## src/rtl/yuv_to_rgb_converter.sv

```systemverilog
// Frame colour-space stage: reads 4:2:2 YUV groups from SRAM, converts four pixels
// per group to 8-bit RGB and writes six packed RGB words back.
module yuv_to_rgb_converter #(
  parameter logic [17:0] Y_BASE     = 18'd0,
  parameter logic [17:0] U_BASE     = 18'd38400,
  parameter logic [17:0] V_BASE     = 18'd57600,
  parameter logic [17:0] RGB_BASE   = 18'd146944,
  parameter logic [14:0] NUM_GROUPS = 15'd19200,
  parameter int          RD_LAT     = 2
) (
  input  logic        Clock,
  input  logic        Resetn,
  input  logic        Enable,
  output logic [17:0] SRAM_address,
  input  logic [15:0] SRAM_read_data,
  output logic [15:0] SRAM_write_data,
  output logic        SRAM_we_n,
  output logic        Done
);
  localparam logic [4:0] S_IDLE  = 5'd0,  S_RD0   = 5'd1,  S_RD1   = 5'd2,  S_RD2   = 5'd3,
                         S_RD3   = 5'd4,  S_WAIT  = 5'd5,  S_CALC0 = 5'd6,  S_CALC1 = 5'd7,
                         S_CALC2 = 5'd8,  S_CALC3 = 5'd9,  S_WR0   = 5'd10, S_WR1   = 5'd11,
                         S_WR2   = 5'd12, S_WR3   = 5'd13, S_WR4   = 5'd14, S_WR5   = 5'd15,
                         S_DONE  = 5'd16;

  logic [4:0]  state_q, state_d;
  logic [14:0] grp_q, grp_d;
  logic [17:0] addr_q, addr_d;
  logic [15:0] wdata_q, wdata_d;
  logic        we_n_q, we_n_d, done_q, done_d, armed_q, armed_d;
  logic [3:0]  wcnt_q, wcnt_d;
  logic [15:0] y01_q, y23_q, u_q, v_q;
  logic [3:0][7:0] r_q, gn_q, b_q;
  logic [RD_LAT-1:0][2:0] rd_vld_pipe;

  logic [17:0] g18;
  logic [1:0]  pk;
  logic [2:0]  wi, tag_out;
  logic [7:0]  yk, uk, vk;
  logic [23:0] rgb_k;
  logic [5:0][15:0] words;
  logic        is_rd, is_calc;

  function automatic logic [7:0] clip8(input logic signed [31:0] x);
    if (x < 0)                return 8'd0;
    else if (x >= 32'sd16777216) return 8'd255;
    else                      return x[23:16];
  endfunction

  function automatic logic [23:0] csc(input logic [7:0] y, input logic [7:0] u, input logic [7:0] v);
    logic signed [31:0] ys, us, vs;
    ys = $signed({24'd0, y}) - 32'sd16;
    us = $signed({24'd0, u}) - 32'sd128;
    vs = $signed({24'd0, v}) - 32'sd128;
    return {clip8(32'sd76284 * ys + 32'sd104595 * vs),
            clip8(32'sd76284 * ys - 32'sd25624 * us - 32'sd53281 * vs),
            clip8(32'sd76284 * ys + 32'sd132251 * us)};
  endfunction

  assign g18     = {3'd0, grp_q};
  assign is_rd   = (state_q >= S_RD0) && (state_q <= S_RD3);
  assign is_calc = (state_q >= S_CALC0) && (state_q <= S_CALC3);
  assign pk      = 2'(state_q - S_CALC0);
  assign wi      = 3'(state_q - S_WR0);
  assign tag_out = rd_vld_pipe[RD_LAT-1];

  // Pixels 0,1 share the high chroma byte, pixels 2,3 the low one.
  always_comb begin
    case (pk)
      2'd0:    yk = y01_q[15:8];
      2'd1:    yk = y01_q[7:0];
      2'd2:    yk = y23_q[15:8];
      default: yk = y23_q[7:0];
    endcase
    uk = pk[1] ? u_q[7:0] : u_q[15:8];
    vk = pk[1] ? v_q[7:0] : v_q[15:8];
  end
  assign rgb_k = csc(yk, uk, vk);

  assign words[0] = {r_q[0],  gn_q[0]};
  assign words[1] = {b_q[0],  r_q[1]};
  assign words[2] = {gn_q[1], b_q[1]};
  assign words[3] = {r_q[2],  gn_q[2]};
  assign words[4] = {b_q[2],  r_q[3]};
  assign words[5] = {gn_q[3], b_q[3]};

  // Outputs are registered, so each state loads the values the next state presents.
  always_comb begin
    state_d = state_q;
    grp_d   = grp_q;
    addr_d  = addr_q;
    wdata_d = wdata_q;
    we_n_d  = 1'b1;
    done_d  = 1'b0;
    wcnt_d  = wcnt_q;
    armed_d = armed_q | ~Enable;
    if (!Enable) begin
      state_d = S_IDLE;
      grp_d   = '0;
    end else begin
      case (state_q)
        S_IDLE: if (armed_q) begin
          state_d = S_RD0;
          grp_d   = '0;
          addr_d  = Y_BASE;
          armed_d = 1'b0;
        end
        S_RD0: begin state_d = S_RD1; addr_d = Y_BASE + {g18[16:0], 1'b0} + 18'd1; end
        S_RD1: begin state_d = S_RD2; addr_d = U_BASE + g18; end
        S_RD2: begin state_d = S_RD3; addr_d = V_BASE + g18; end
        S_RD3: begin state_d = S_WAIT; wcnt_d = '0; end
        S_WAIT: begin
          if (wcnt_q == 4'(RD_LAT - 1)) state_d = S_CALC0;
          else                          wcnt_d  = wcnt_q + 4'd1;
        end
        S_CALC0, S_CALC1, S_CALC2: state_d = state_q + 5'd1;
        S_CALC3: begin
          state_d = S_WR0;
          we_n_d  = 1'b0;
          addr_d  = RGB_BASE + g18 * 18'd6;
          wdata_d = words[0];
        end
        S_WR0, S_WR1, S_WR2, S_WR3, S_WR4: begin
          state_d = state_q + 5'd1;
          we_n_d  = 1'b0;
          addr_d  = addr_q + 18'd1;
          wdata_d = words[wi + 3'd1];
        end
        S_WR5: begin
          if (grp_q == NUM_GROUPS - 15'd1) begin
            state_d = S_DONE;
            done_d  = 1'b1;
          end else begin
            state_d = S_RD0;
            grp_d   = grp_q + 15'd1;
            addr_d  = Y_BASE + {g18[16:0] + 17'd1, 1'b0};
          end
        end
        default: state_d = S_IDLE;
      endcase
    end
  end

  always_ff @(posedge Clock or negedge Resetn) begin
    if (!Resetn) begin
      state_q     <= S_IDLE;
      grp_q       <= '0;
      addr_q      <= '0;
      wdata_q     <= '0;
      we_n_q      <= 1'b1;
      done_q      <= 1'b0;
      armed_q     <= 1'b1;
      wcnt_q      <= '0;
      y01_q       <= '0;
      y23_q       <= '0;
      u_q         <= '0;
      v_q         <= '0;
      r_q         <= '0;
      gn_q        <= '0;
      b_q         <= '0;
      rd_vld_pipe <= '0;
    end else begin
      state_q <= state_d;
      grp_q   <= grp_d;
      addr_q  <= addr_d;
      wdata_q <= wdata_d;
      we_n_q  <= we_n_d;
      done_q  <= done_d;
      armed_q <= armed_d;
      wcnt_q  <= wcnt_d;
      // Tag each read with its word index; it surfaces when the data arrives.
      for (int i = RD_LAT - 1; i > 0; i--) rd_vld_pipe[i] <= rd_vld_pipe[i-1];
      rd_vld_pipe[0] <= {is_rd, 2'(state_q - S_RD0)};
      if (tag_out[2]) begin
        case (tag_out[1:0])
          2'd0:    y01_q <= SRAM_read_data;
          2'd1:    y23_q <= SRAM_read_data;
          2'd2:    u_q   <= SRAM_read_data;
          default: v_q   <= SRAM_read_data;
        endcase
      end
      if (is_calc) begin
        r_q[pk]  <= rgb_k[23:16];
        gn_q[pk] <= rgb_k[15:8];
        b_q[pk]  <= rgb_k[7:0];
      end
    end
  end

  assign SRAM_address    = addr_q;
  assign SRAM_write_data = wdata_q;
  assign SRAM_we_n       = we_n_q;
  assign Done            = done_q;
endmodule

```

## config.mk

```make
export PLATFORM = asap7
export DESIGN_NAME = yuv_to_rgb_converter
export DESIGN_NICKNAME = d
export VERILOG_FILES = /design/src/rtl/yuv_to_rgb_converter.sv
export SDC_FILE = /design/constraint.sdc
export NUM_CORES = 1
export LEC_CHECK = 0
export ABC_AREA = 1
export BUFFER_PORTS_ARGS = -buffer_cell BUFx2_ASAP7_75t_R
export CORE_MARGIN = 1
export CORE_UTILIZATION = 30
export CORNER = BC
export CTS_BUF_LIST = BUFx4_ASAP7_75t_R BUFx8_ASAP7_75t_R
export CTS_CLUSTER_DIAMETER = 30
export DETAILED_ROUTE_END_ITERATION = 7
export SYNTH_ARGS = -nofsm -noshare
export SYNTH_HDL_FRONTEND = slang
export SYNTH_SLANG_ARGS = --single-unit
```

## constraint.sdc

```tcl
# times in ps, capacitances in fF
create_clock -name Clock -period 1270 [get_ports Clock]
set_input_delay 0 -clock Clock [delete_from_list [all_inputs] [get_ports Clock]]
set_output_delay 0 -clock Clock [all_outputs]
set_load 1 [all_outputs]
```

**Word-level counts from Yosys, hierarchy flattened**

Cells that the tools add are included.

- Word-level logic and storage cells: 157
- Bits in registers: 227

- Equal/unequal tests: 28
- Order comparisons: 13
- Multiplexer cells: 39
- Multipliers: 6
- Reductions and logical operators: 22
- Add/subtract/negate cells: 20
- Bitwise operators: 3

Operators by type and width:

| cell | count |
|---|---|
| 18-bit case mux with 7 select lines | 1 |
| 32-bit bitwise mux | 3 |
| 8-bit two-way mux | 9 |
| 32-bit by 26-bit greater-or-equal comparator with 1-bit output (second input constant) | 2 |
| 32-bit by 1-bit less-than comparator with 1-bit output (second input constant) | 2 |
| 16-bit binary-select mux with 3-bit select | 1 |
| 15-bit two-way mux | 3 |
| 5-bit case mux with 9 select lines | 1 |
| 5-bit by 4-bit == test with 1-bit output (second input constant) | 8 |
| 18-bit two-way mux | 2 |
| 16-bit by 15-bit adder with 17-bit output (first input constant) | 2 |
| 16-bit case mux with 2 select lines | 1 |
| 15-bit case mux with 2 select lines | 1 |
| 27-bit by 28-bit adder with 29-bit output | 1 |
| 29-bit by 26-bit greater-or-equal comparator with 1-bit output (second input constant) | 1 |
| 29-bit by 1-bit less-than comparator with 1-bit output (second input constant) | 1 |
| 28-bit by 26-bit subtractor with 29-bit output | 1 |
| 27-bit by 27-bit adder with 28-bit output | 1 |
| 19-bit by 9-bit multiplier with 28-bit output (first input constant) | 1 |
| 27-bit by 25-bit subtractor with 28-bit output | 1 |
| 18-bit by 9-bit multiplier with 27-bit output (first input constant) | 1 |
| 17-bit by 9-bit multiplier with 26-bit output (first input constant) | 1 |
| 16-bit by 9-bit multiplier with 25-bit output (first input constant) | 1 |
| 8-bit case mux with 3 select lines | 1 |
| 52 further kinds | 84 |

**Logic depth before layout (Yosys ltp)**

Gate-level depths: netlist of run 1.

- Word-level depth: 11
- Depth in mapped cells: 46

**Least setup slack after synthesis of run 1**

OpenSTA, ideal clock, no wires.

- Path kind: register to register
- From: register state_q[0]
- To: register gn_q[0] (netlist name)
- Stages on the path, launching flop included: 42
- Setup slack: 287.2 ps
- Data arrival time: 967.6 ps
- Setup time: 15.2 ps
- Path buffers: 2
- Period minus slack after synthesis: 982.8 ps
- Cell sequence: DFFASRHQNx1 > NOR2x1 > BUFx3 > NAND2x1 > OAI21x1 > INVx2 > FAx1 > INVx1 > FAx1 > INVx1 > AOI21x1 > OAI21x1 > AOI21x1 > NOR2x1 > XOR2x2 > AND2x2 > FAx1 > FAx1 > [... 6 more ...] > FAx1 > XNOR2x2 > FAx1 > INVx1 > FAx1 > XOR2x2 > AND3x1 > AND2x2 > INVx1 > AO21x1 > INVx1 > AOI21x1 > OAI21x1 > AND3x1 > OA21x2 > BUFx3 > OAI21x1 > AOI21x1

- Word-level cells in the longest chain between the ends: 11
- Elaborated cells between the ends (all ways): 28

RTL lines:

| item | line | text |
|---|---|---|
| from (decl) | 26 | `logic [4:0] state_q, state_d;` |
| from (signal assigned) | 163 | `state_q <= state_d;` |
| 2-bit subtractor | 63 | `assign pk = 2'(state_q - S_CALC0);` |
| 2-bit == test, or another cell as far along | 69 | `case (pk)` |
| 8-bit case mux with 3 select lines | 69 |  |
| 8-bit by 5-bit subtractor with 9-bit output | 52 | `ys = $signed({24'd0, y}) - 32'sd16;` |
| 16-bit by 9-bit multiplier with 25-bit output | 56 | `clip8(32'sd76284 * ys - 32'sd25624 * us - 32'sd53281 * vs),` |
| 27-bit by 25-bit subtractor with 28-bit output | 56 |  |
| 28-bit by 26-bit subtractor with 29-bit output | 56 |  |
| 32-bit by 26-bit greater-or-equal comparator with 1-bit output | 46 | `else if (x >= 32'sd16777216) return 8'd255;` |
| 8-bit two-way mux | 46 |  |
| 8-bit two-way mux | 45 | `if (x < 0) return 8'd0;` |
| 32-bit bitwise mux | 184 | `gn_q[pk] <= rgb_k[15:8];` |
| to (signal, indexed assignment) | 184 |  |
| to (decl) | 33 | `logic [3:0][7:0] r_q, gn_q, b_q;` |

Parallel ways exist; a longest one is shown, timed or not.
A chain may end at the register's enable or synchronous reset.

**Worst setup path in the final report of run 1**

- From: register state_q[0]
- To: register gn_q[20] (netlist name)

Same word-level chain as after synthesis.

==> reports/results.md, run 1 <==
GRT
• **largest net degree at the start of global routing** 95
• **remaining global-route overflow** 0
• **global-route wire length before repair** 13.7 mm
• **total routing usage reported by global routing** 0.0712
• **via count of the first global-routing pass** 25,312

Finish
• **final-stage net count** 3,750
• **Antenna Cells** 0
• **proportion of layout cells with a drive suffix above 1** 0.236
• **layout overhead on the synthesized area** 7.78%
• **most common cell after layout, fill and taps aside** INVx1
• **most frequent cells in the layout** INVx1 (569), NOR2x1 (388), AOI21x1 (260)

Worst setup path
• **Levels on crit path** 40
• **data arrival time at the worst-slack endpoint** 1186 ps
• **Worst Path Class, Setup** reg -> reg
• **Worst R2R Path Depth** 40
• **Crit path required time** 1318 ps
• **kind of cell adding the most delay to the critical path** adder cells
• **highest net fanout along the worst path** 15
• **crit start category** flip-flop
• **Critical R2R Launch** state_q[0]
• **largest incremental delay on the critical path** 88 ps
• **minimum setup slack among reg-to-reg paths** 132 ps
• **r2r endpoint** gn_q[20]
• **kind of end point of the critical path** flip-flop
• **buffers plus inverters on the worst setup path** 9
• **cell type of the slowest stage on the worst timing path** DFFASRHQNx1
• **Critical Path Start** state_q[0]
• **worst setup path endpoint** gn_q[20]
• **Crit path top cell by count** FAx1

Logic synthesis
• **area of the mapped netlist** 394 µm²
• **Seq/Total Area, Yosys** 0.219
• **Synth Register Bits** 227
• **yosys synthesis warning count** 1
• **asr flop ratio synth** 1.00
• **dominant synthesized flop cell** DFFASRHQNx1
• **synthesized instance count** 3,288
• **synthesized area per cell** 0.120 µm²
• **synth unique cells** 44

Floorplan
• **row count** 133
• **height of the chip** 38.2 µm
• **effective utilization at floorplan** 0.303
• **die area** 1460 µm²
• **horizontal die dimension** 38.2 µm
• **ports placed on the boundary** 55
• **Core Footprint** 1300 µm²

Placed design
• **placer's final routability congestion estimate** 0.598
• **Port Buffers** 54
• **half-perimeter wire length after placement** 7.06 mm

Status
• **status** completed

Route
• **number of remaining DRC errors** 0
• **Pre-antenna DRT Iters** 6
• **drt via density** 7.17
• **total wire length** 8.79 mm
• **top routing layer in use** M5
• **Antenna Nets Post-Route** 0
• **Iteration-0 DRC Markers** 471
• **routed length on M2** 3.65 mm
• **Wirelength per Cell** 2.23 µm
• **overall via count from detail_route** 28,303
• **wire length on M3** 4.32 mm
• **detailed-routed wire length on M4** 695 µm

Clock network
• **Clk Tree Root Cell** BUFx8
• **sinks on the clock net** 227
• **Clock H-tree levels** 1
• **maximum root-to-sink buffer count** 3
• **insertion delay to the later sink of the worst-skew pair** 68 ps
• **total clock buffers created by CTS** 29
• **Clock Pin Slew Worst Setup and Hold Paths** 12 ps
• **CTS tree** done

Timing
• **final cycle utilization of the critical path** 0.896
• **Slew Limit Fails** 0
• **final-layout setup total negative slack** 0 ps
• **final period demand of the worst path** 1138 ps
• **final setup violation count** 0
• **max-slew headroom at the worst pin** 0.114
• **maximum operating frequency** 879 MHz
• **RSZ-0062 raised after global routing** false
• **slew at the pin closest to its max-slew limit** 283 ps
• **final hold vios** 0
• **Post-Route Skew** 6.71 ps

Hold path
• **path type of the worst min-delay path** in -> async

Flow run
• **max-cap check violation count** 0

## Yosys cell counts (9+ instances only)
library cell	number	area share
AO31x2	9	0.0053
AO32x1	18	0.0053
AO22x1	63	0.021
OAI21x1	186	0.055
OR2x2	13	0.0029
NOR3x1	18	0.0073
AND3x1	111	0.025
FAx1	133	0.069
NOR2x1	388	0.086
OA21x2	107	0.028
XOR2x2	242	0.099
XNOR2x2	63	0.026
OA211x2	17	0.0050
OR4x1	9	0.0023
AND2x2	141	0.031
BUFx2	105	0.019
AOI21x1	260	0.077
INVx1	569	0.063
AO221x1	29	0.011
NAND3x1	32	0.013
AO21x1	220	0.049
NAND2x1	237	0.053
DFFASRHQNx1	227	0.22
## worst min path at each step
stage,startpoint,end,slack (ps)
2_1_floorplan,Resetn,SRAM_we_n,-26
4_1_cts,SRAM_read_data[11],u_q[11],2
5_1_grt,SRAM_read_data[1],y23_q[1],6
3_3_place_gp,SRAM_read_data[4],y23_q[4],18
3_5_place_dp,SRAM_read_data[4],y23_q[4],18
6_report,Resetn,grp_q[5],3
## metrics by stage
step	setup slack [ps]	std cells	area [µm²]	hold slack, ps	util
after floorplan	287	3514	403	-25.8	-
after global placement	162	3795	409	18.1	0.315
after detailed placement	146	3795	409	18.3	0.315
after CTS	140	3947	424	2.23	0.326
after global routing	84.8	3947	424	6.17	0.326
final	132	3947	424	2.95	0.326
## metal layers
metal,GRT usage,up-vias
M6,0,0
M1,-,10668
M2,0.180,16249
M4,0.0118,84
M3,0.145,1302
M5,0.00815,0
M7,0,-
## layout make-up
type	instances	area [µm²]
clock inverters	4	0.525
multi-input cells	2361	273
repair buffers	172	12.9
clock buffers	43	6.79
tie cells	227	9.93
fillers	6167	875
flip-flops and latches	227	86.1
well taps	333	9.71
inverters	580	25.6
## worst register-to-register path: cells and delay by family (launching register included)
family / cells / stage delay, ps
xor+xnor: 4 / 131
buf+inv: 9 / 197
fa+ha+maj: 8 / 321
flops: 1 / 88
compound gates: 11 / 199
simple gates: 8 / 185
## state kept, by name, summed over array words and instances, names as in the netlist, 5 cells and up
signal and cells:
SRAM_write_data 16, SRAM_address 18, state_q 5, y23_q 16, v_q 16, gn_q 32, b_q 32, grp_q 15
r_q 32, y01_q 16, u_q 16
## logic make-up after synthesis
family                   after synthesis  share of synthesized area
buffers and inverters                699                     0.0884
flip-flops                           227                      0.219
AO/OA/AOI/OAI                        931                      0.265
other                                  1                   0.000111
adder cells (fa/ha/maj)              140                     0.0713
XOR/XNOR                             307                      0.125
AND/OR/NAND/NOR                      983                      0.231
## timing repair
action | CTS | global route
hold endpoints to repair | 160 | 0
hold buffers | 105 | 0
setup buffers | 0 | 0
resized for setup | 0 | 0
Power of run 1 is left out: the tool's default activity adds up to more than one toggle a clock period on the data nets, which glitch-free logic cannot reach.
==> run 2, diff against run 1 <==
--- a/config.mk
+++ b/config.mk
@@ -7,6 +7,7 @@
 export LEC_CHECK = 0
 export ABC_AREA = 1
 export BUFFER_PORTS_ARGS = -buffer_cell BUFx2_ASAP7_75t_R
+export CORE_ASPECT_RATIO = 0.5
 export CORE_MARGIN = 1
 export CORE_UTILIZATION = 30
 export CORNER = BC
==> reports/results.md, run 2 (synthesis gave the netlist of run 1 again) <==
Status
• **status** completed

Timing
• **final setup violation count** 0
• **maximum operating frequency** 886 MHz
• **max-slew headroom at the worst pin** 0.167
• **RSZ-0062 raised after global routing** false
• **Slew Limit Fails** 0
• **slew at the pin closest to its max-slew limit** 267 ps
• **final hold vios** 0
• **final period demand of the worst path** 1128 ps
• **final-layout setup total negative slack** 0 ps
• **final cycle utilization of the critical path** 0.888
• **Post-Route Skew** 7.15 ps

Placed design
• **Port Buffers** 54
• **placer's final routability congestion estimate** 0.587
• **half-perimeter wire length after placement** 7.15 mm

Floorplan
• **Core Footprint** 1300 µm²
• **height of the chip** 27.6 µm
• **die area** 1470 µm²
• **row count** 94
• **effective utilization at floorplan** 0.303
• **ports placed on the boundary** 55
• **horizontal die dimension** 53.2 µm

Finish
• **Fill cells** 6,078
• **Final Util** 0.326
• **final-stage net count** 3,745
• **proportion of layout cells with a drive suffix above 1** 0.236
• **most frequent cells in the layout** INVx1 (569), NOR2x1 (388), AOI21x1 (260)
• **Antenna Cells** 0
• **layout overhead on the synthesized area** 7.49%
• **most common cell after layout, fill and taps aside** INVx1
• **largest registers ranked by flip-flop count** b_q: 32 flops, gn_q: 32 flops, r_q: 32 flops

Clock network
• **Clock H-tree levels** 1
• **CTS tree** done
• **maximum root-to-sink buffer count** 3
• **Clk Tree Root Cell** BUFx8
• **insertion delay to the later sink of the worst-skew pair** 68 ps
• **Clock Pin Slew Worst Setup and Hold Paths** 12 ps
• **sinks on the clock net** 227
• **number of buffers inserted by hold repair at cts** 101
• **number of buffers inserted to repair setup after CTS** 0
• **total clock buffers created by CTS** 28

Route
• **Wirelength per Cell** 2.29 µm
• **Antenna Nets Post-Route** 0
• **total wire length** 8.92 mm
• **wire length on M3** 4.49 mm
• **number of remaining DRC errors** 0
• **Iteration-0 DRC Markers** 480
• **detailed-routed wire length on M4** 738 µm
• **overall via count from detail_route** 28,401
• **routed length on M2** 3.57 mm
• **drt via density** 7.29
• **Pre-antenna DRT Iters** 4

Worst setup path
• **largest incremental delay on the critical path** 79 ps
• **Crit path required time** 1320 ps
• **data arrival time at the worst-slack endpoint** 1178 ps
• **minimum setup slack among reg-to-reg paths** 142 ps
• **cell type of the slowest stage on the worst timing path** FAx1
• **Worst Path Class, Setup** reg -> reg
• **highest net fanout along the worst path** 45
• **crit start category** flip-flop
• **buffers plus inverters on the worst setup path** 8
• **kind of cell adding the most delay to the critical path** adder cells
• **Crit path top cell by count** FAx1
• **kind of end point of the critical path** flip-flop

Flow run
• **max-cap check violation count** 0

GRT
• **remaining global-route overflow** 0
• **via count of the first global-routing pass** 25,974
• **largest net degree at the start of global routing** 102
• **total routing usage reported by global routing** 0.0719
• **global-route wire length before repair** 13.8 mm

Hold path
• **path type of the worst min-delay path** in -> async

-- run 2: tightest hold or removal path, delay by kind of cell --
kind | cells | cell delay (ps)
buf+inv | 6 | 82
-- run 2: per-stage QoR --
step | hold slack (ps) | instances | setup WS [ps] | instance area [µm²]
2_1_floorplan | -25.8 | 3514 | 287 | 403
3_3_place_gp | 18.9 | 3746 | 169 | 408
3_5_place_dp | 19.2 | 3746 | 155 | 408
4_1_cts | 1.06 | 3897 | 153 | 423
5_1_grt | 0.868 | 3897 | 101 | 423
6_report | 0.537 | 3897 | 142 | 423
-- run 2: final cells by class --
type                    instances  area (µm²)  area share
clock inverters                 7       0.773     0.00183
well taps                     284        8.28      0.0196
multi-input cells            2361         273       0.645
clock buffers                  43        7.09      0.0168
inverters                     580        25.6      0.0605
tie cells                     227        9.93      0.0235
repair buffers                168        12.6      0.0299
flip-flops and latches        227        86.1       0.203
-- run 2: path summary, 6_finish.rpt --
| check | end | depth (start not counted) | from |
|---|---|---|---|
| worst max-delay path | gn_q[2] | 40 | state_q[1] |
| worst min-delay path | armed_q | 6 | Resetn |
| worst max register to register | gn_q[2] | 40 | state_q[1] |
| worst min register to register | tag_out[1] | 1 | rd_vld_pipe[1] |
| max in group asynchronous | gn_q[29] | 7 | Resetn |
| min in group Clock | y23_q[2] | 7 | SRAM_read_data[2] |
-- run 2: layer usage --
layer / global-route usage / vias to the layer above / part of all wire
M1: - / 10663 / -
M2: 0.177 / 16262 / 0.40
M3: 0.153 / 1350 / 0.50
M4: 0.00907 / 126 / 0.083
M5: 0.00713 / 0 / 0.014
M6: 0 / 0 / 0
M7: 0 / - / 0
Power of run 2 is left out for the same reason.
==> run 3, diff against run 2 <==
==> constraint.sdc (replaced) <==
# times in ps, capacitances in fF
create_clock -name Clock -period 1270 [get_ports Clock]
set_input_delay 190.5 -clock Clock [delete_from_list [all_inputs] [get_ports Clock]]
set_output_delay 190.5 -clock Clock [all_outputs]
set_load 1 [all_outputs]
==> reports/results.md, run 3 (synthesis gave the netlist of run 1 again) <==
Timing
• **final period demand of the worst path** 1129 ps
• **maximum operating frequency** 886 MHz
• **max-slew headroom at the worst pin** -0.0703
• **Post-Route Skew** 7.30 ps
• **final cycle utilization of the critical path** 0.889
• **Slew Limit Fails** 20
• **final-layout setup total negative slack** 0 ps
• **final hold vios** 0
• **final setup violation count** 0
• **slew at the pin closest to its max-slew limit** 342 ps
• **RSZ-0062 raised after global routing** false

Clock network
• **total clock buffers created by CTS** 28
• **insertion delay to the later sink of the worst-skew pair** 68 ps
• **sinks on the clock net** 227
• **number of buffers inserted to repair setup after CTS** 0
• **Clock H-tree levels** 1
• **number of buffers inserted by hold repair at cts** 0
• **Clk Tree Root Cell** BUFx8
• **CTS tree** done
• **post-cts sizing count** 0
• **Clock Pin Slew Worst Setup and Hold Paths** 12 ps
• **maximum root-to-sink buffer count** 3

Worst setup path
• **highest net fanout along the worst path** 45
• **Crit path required time** 1320 ps
• **cell type of the slowest stage on the worst timing path** FAx1
• **r2r endpoint** gn_q[2]
• **Worst Path Class, Setup** reg -> reg
• **crit start category** flip-flop
• **Worst R2R Path Depth** 40
• **kind of end point of the critical path** flip-flop
• **Crit path top cell by count** FAx1
• **largest incremental delay on the critical path** 78 ps
• **Critical R2R Launch** state_q[1]
• **data arrival time at the worst-slack endpoint** 1179 ps
• **minimum setup slack among reg-to-reg paths** 141 ps

GRT
• **largest net degree at the start of global routing** 104
• **total routing usage reported by global routing** 0.0709
• **Most Used Layer, Global Route** M2
• **remaining global-route overflow** 0
• **GR Layer Usage M4** 0.00873
• **M2 routing resource usage after global routing** 0.176
• **GR M3 Demand/Resource** 0.150
• **global-route wire length before repair** 13.6 mm
• **via count of the first global-routing pass** 25,369

Finish
• **most frequent cells in the layout** INVx1 (569), NOR2x1 (388), AOI21x1 (260)
• **Antenna Cells** 0
• **largest registers ranked by flip-flop count** b_q: 32 flops, gn_q: 32 flops, r_q: 32 flops
• **final-stage net count** 3,644
• **proportion of layout cells with a drive suffix above 1** 0.214
• **layout overhead on the synthesized area** 5.59%
• **most common cell after layout, fill and taps aside** INVx1
• **Fill cells** 6,077
• **Final Cell Area** 416 µm²
• **Final Util** 0.320

Status
• **violated checks** slew limit
• **status** complete, but fails checks

Route
• **overall via count from detail_route** 27,981
• **Antenna Nets Post-Route** 0
• **drt via density** 7.37
• **Pre-antenna DRT Iters** 4
• **number of remaining DRC errors** 0
• **Wirelength per Cell** 2.32 µm
• **Iteration-0 DRC Markers** 567
• **total wire length** 8.80 mm

Placed design
• **placer's final routability congestion estimate** 0.587
• **placed cell areas** 408 µm²
• **Port Buffers** 54
• **half-perimeter wire length after placement** 7.15 mm

Floorplan
• **horizontal die dimension** 53.2 µm
• **Core Footprint** 1300 µm²
• **ports placed on the boundary** 55
• **height of the chip** 27.6 µm
• **die area** 1470 µm²
• **row count** 94
• **effective utilization at floorplan** 0.303

Hold path
• **Hold Path Stages** 1
• **Hold Startpoint** rd_vld_pipe[1]
• **path type of the worst min-delay path** reg -> reg
• **destination of the worst hold path** tag_out[1]

Flow run
• **max-cap check violation count** 0

[run 3: cell count changes in the layout (fill, tap and decap cells not counted)]
cell   change
BUFx8      -1
BUFx2    -100
[run 3: layer usage]
layer	wire [µm]	up-vias
M1	-	10459
M2	3570	16100
M3	4400	1285
M4	672	135
M5	148	2
M6	1	0
M7	0	-
[run 3: through the flow]
stage | setup WS, ps | hold slack, ps | cells
floorplan | 287 | 30.8 | 3514
global placement | 169 | 31.2 | 3746
detailed placement | 155 | 31.3 | 3746
CTS | 153 | 31.7 | 3796
global route | 98.8 | 32.4 | 3796
finish | 141 | 31.9 | 3796
[run 3: cell type report]
type	instances	area (µm²)	share of cell area
Clock buffer	43	7.09	0.0171
Clock inverter	7	0.773	0.00186
Inverter	580	25.6	0.0615
Timing Repair Buffer	67	5.18	0.0125
Tie cell	227	9.93	0.0239
Multi-Input combinational cell	2361	273	0.656
Tap cell	284	8.28	0.0199
Sequential cell	227	86.1	0.207
[run 3: worst max-delay path by stage]
stage,start,endpoint,slack (ps)
2_1_floorplan,state_q[0],gn_q[0],287
3_3_place_gp,state_q[0],gn_q[23],169
3_5_place_dp,state_q[0],gn_q[7],155
4_1_cts,state_q[0],gn_q[25],153
5_1_grt,state_q[1],gn_q[2],99
6_report,state_q[1],gn_q[2],141
[run 3: critical path, delay by kind of cell, from the launching register on]
family                     cells  cell delay (ps)
adders and majority gates      7              275
and+or+nand+nor                9              229
AOI/OAI and AO/OA             12              216
buffers and inverters          8              159
xor gates and xnor gates       4              132
DFF                            1               48
Power of run 3 is left out for the same reason.
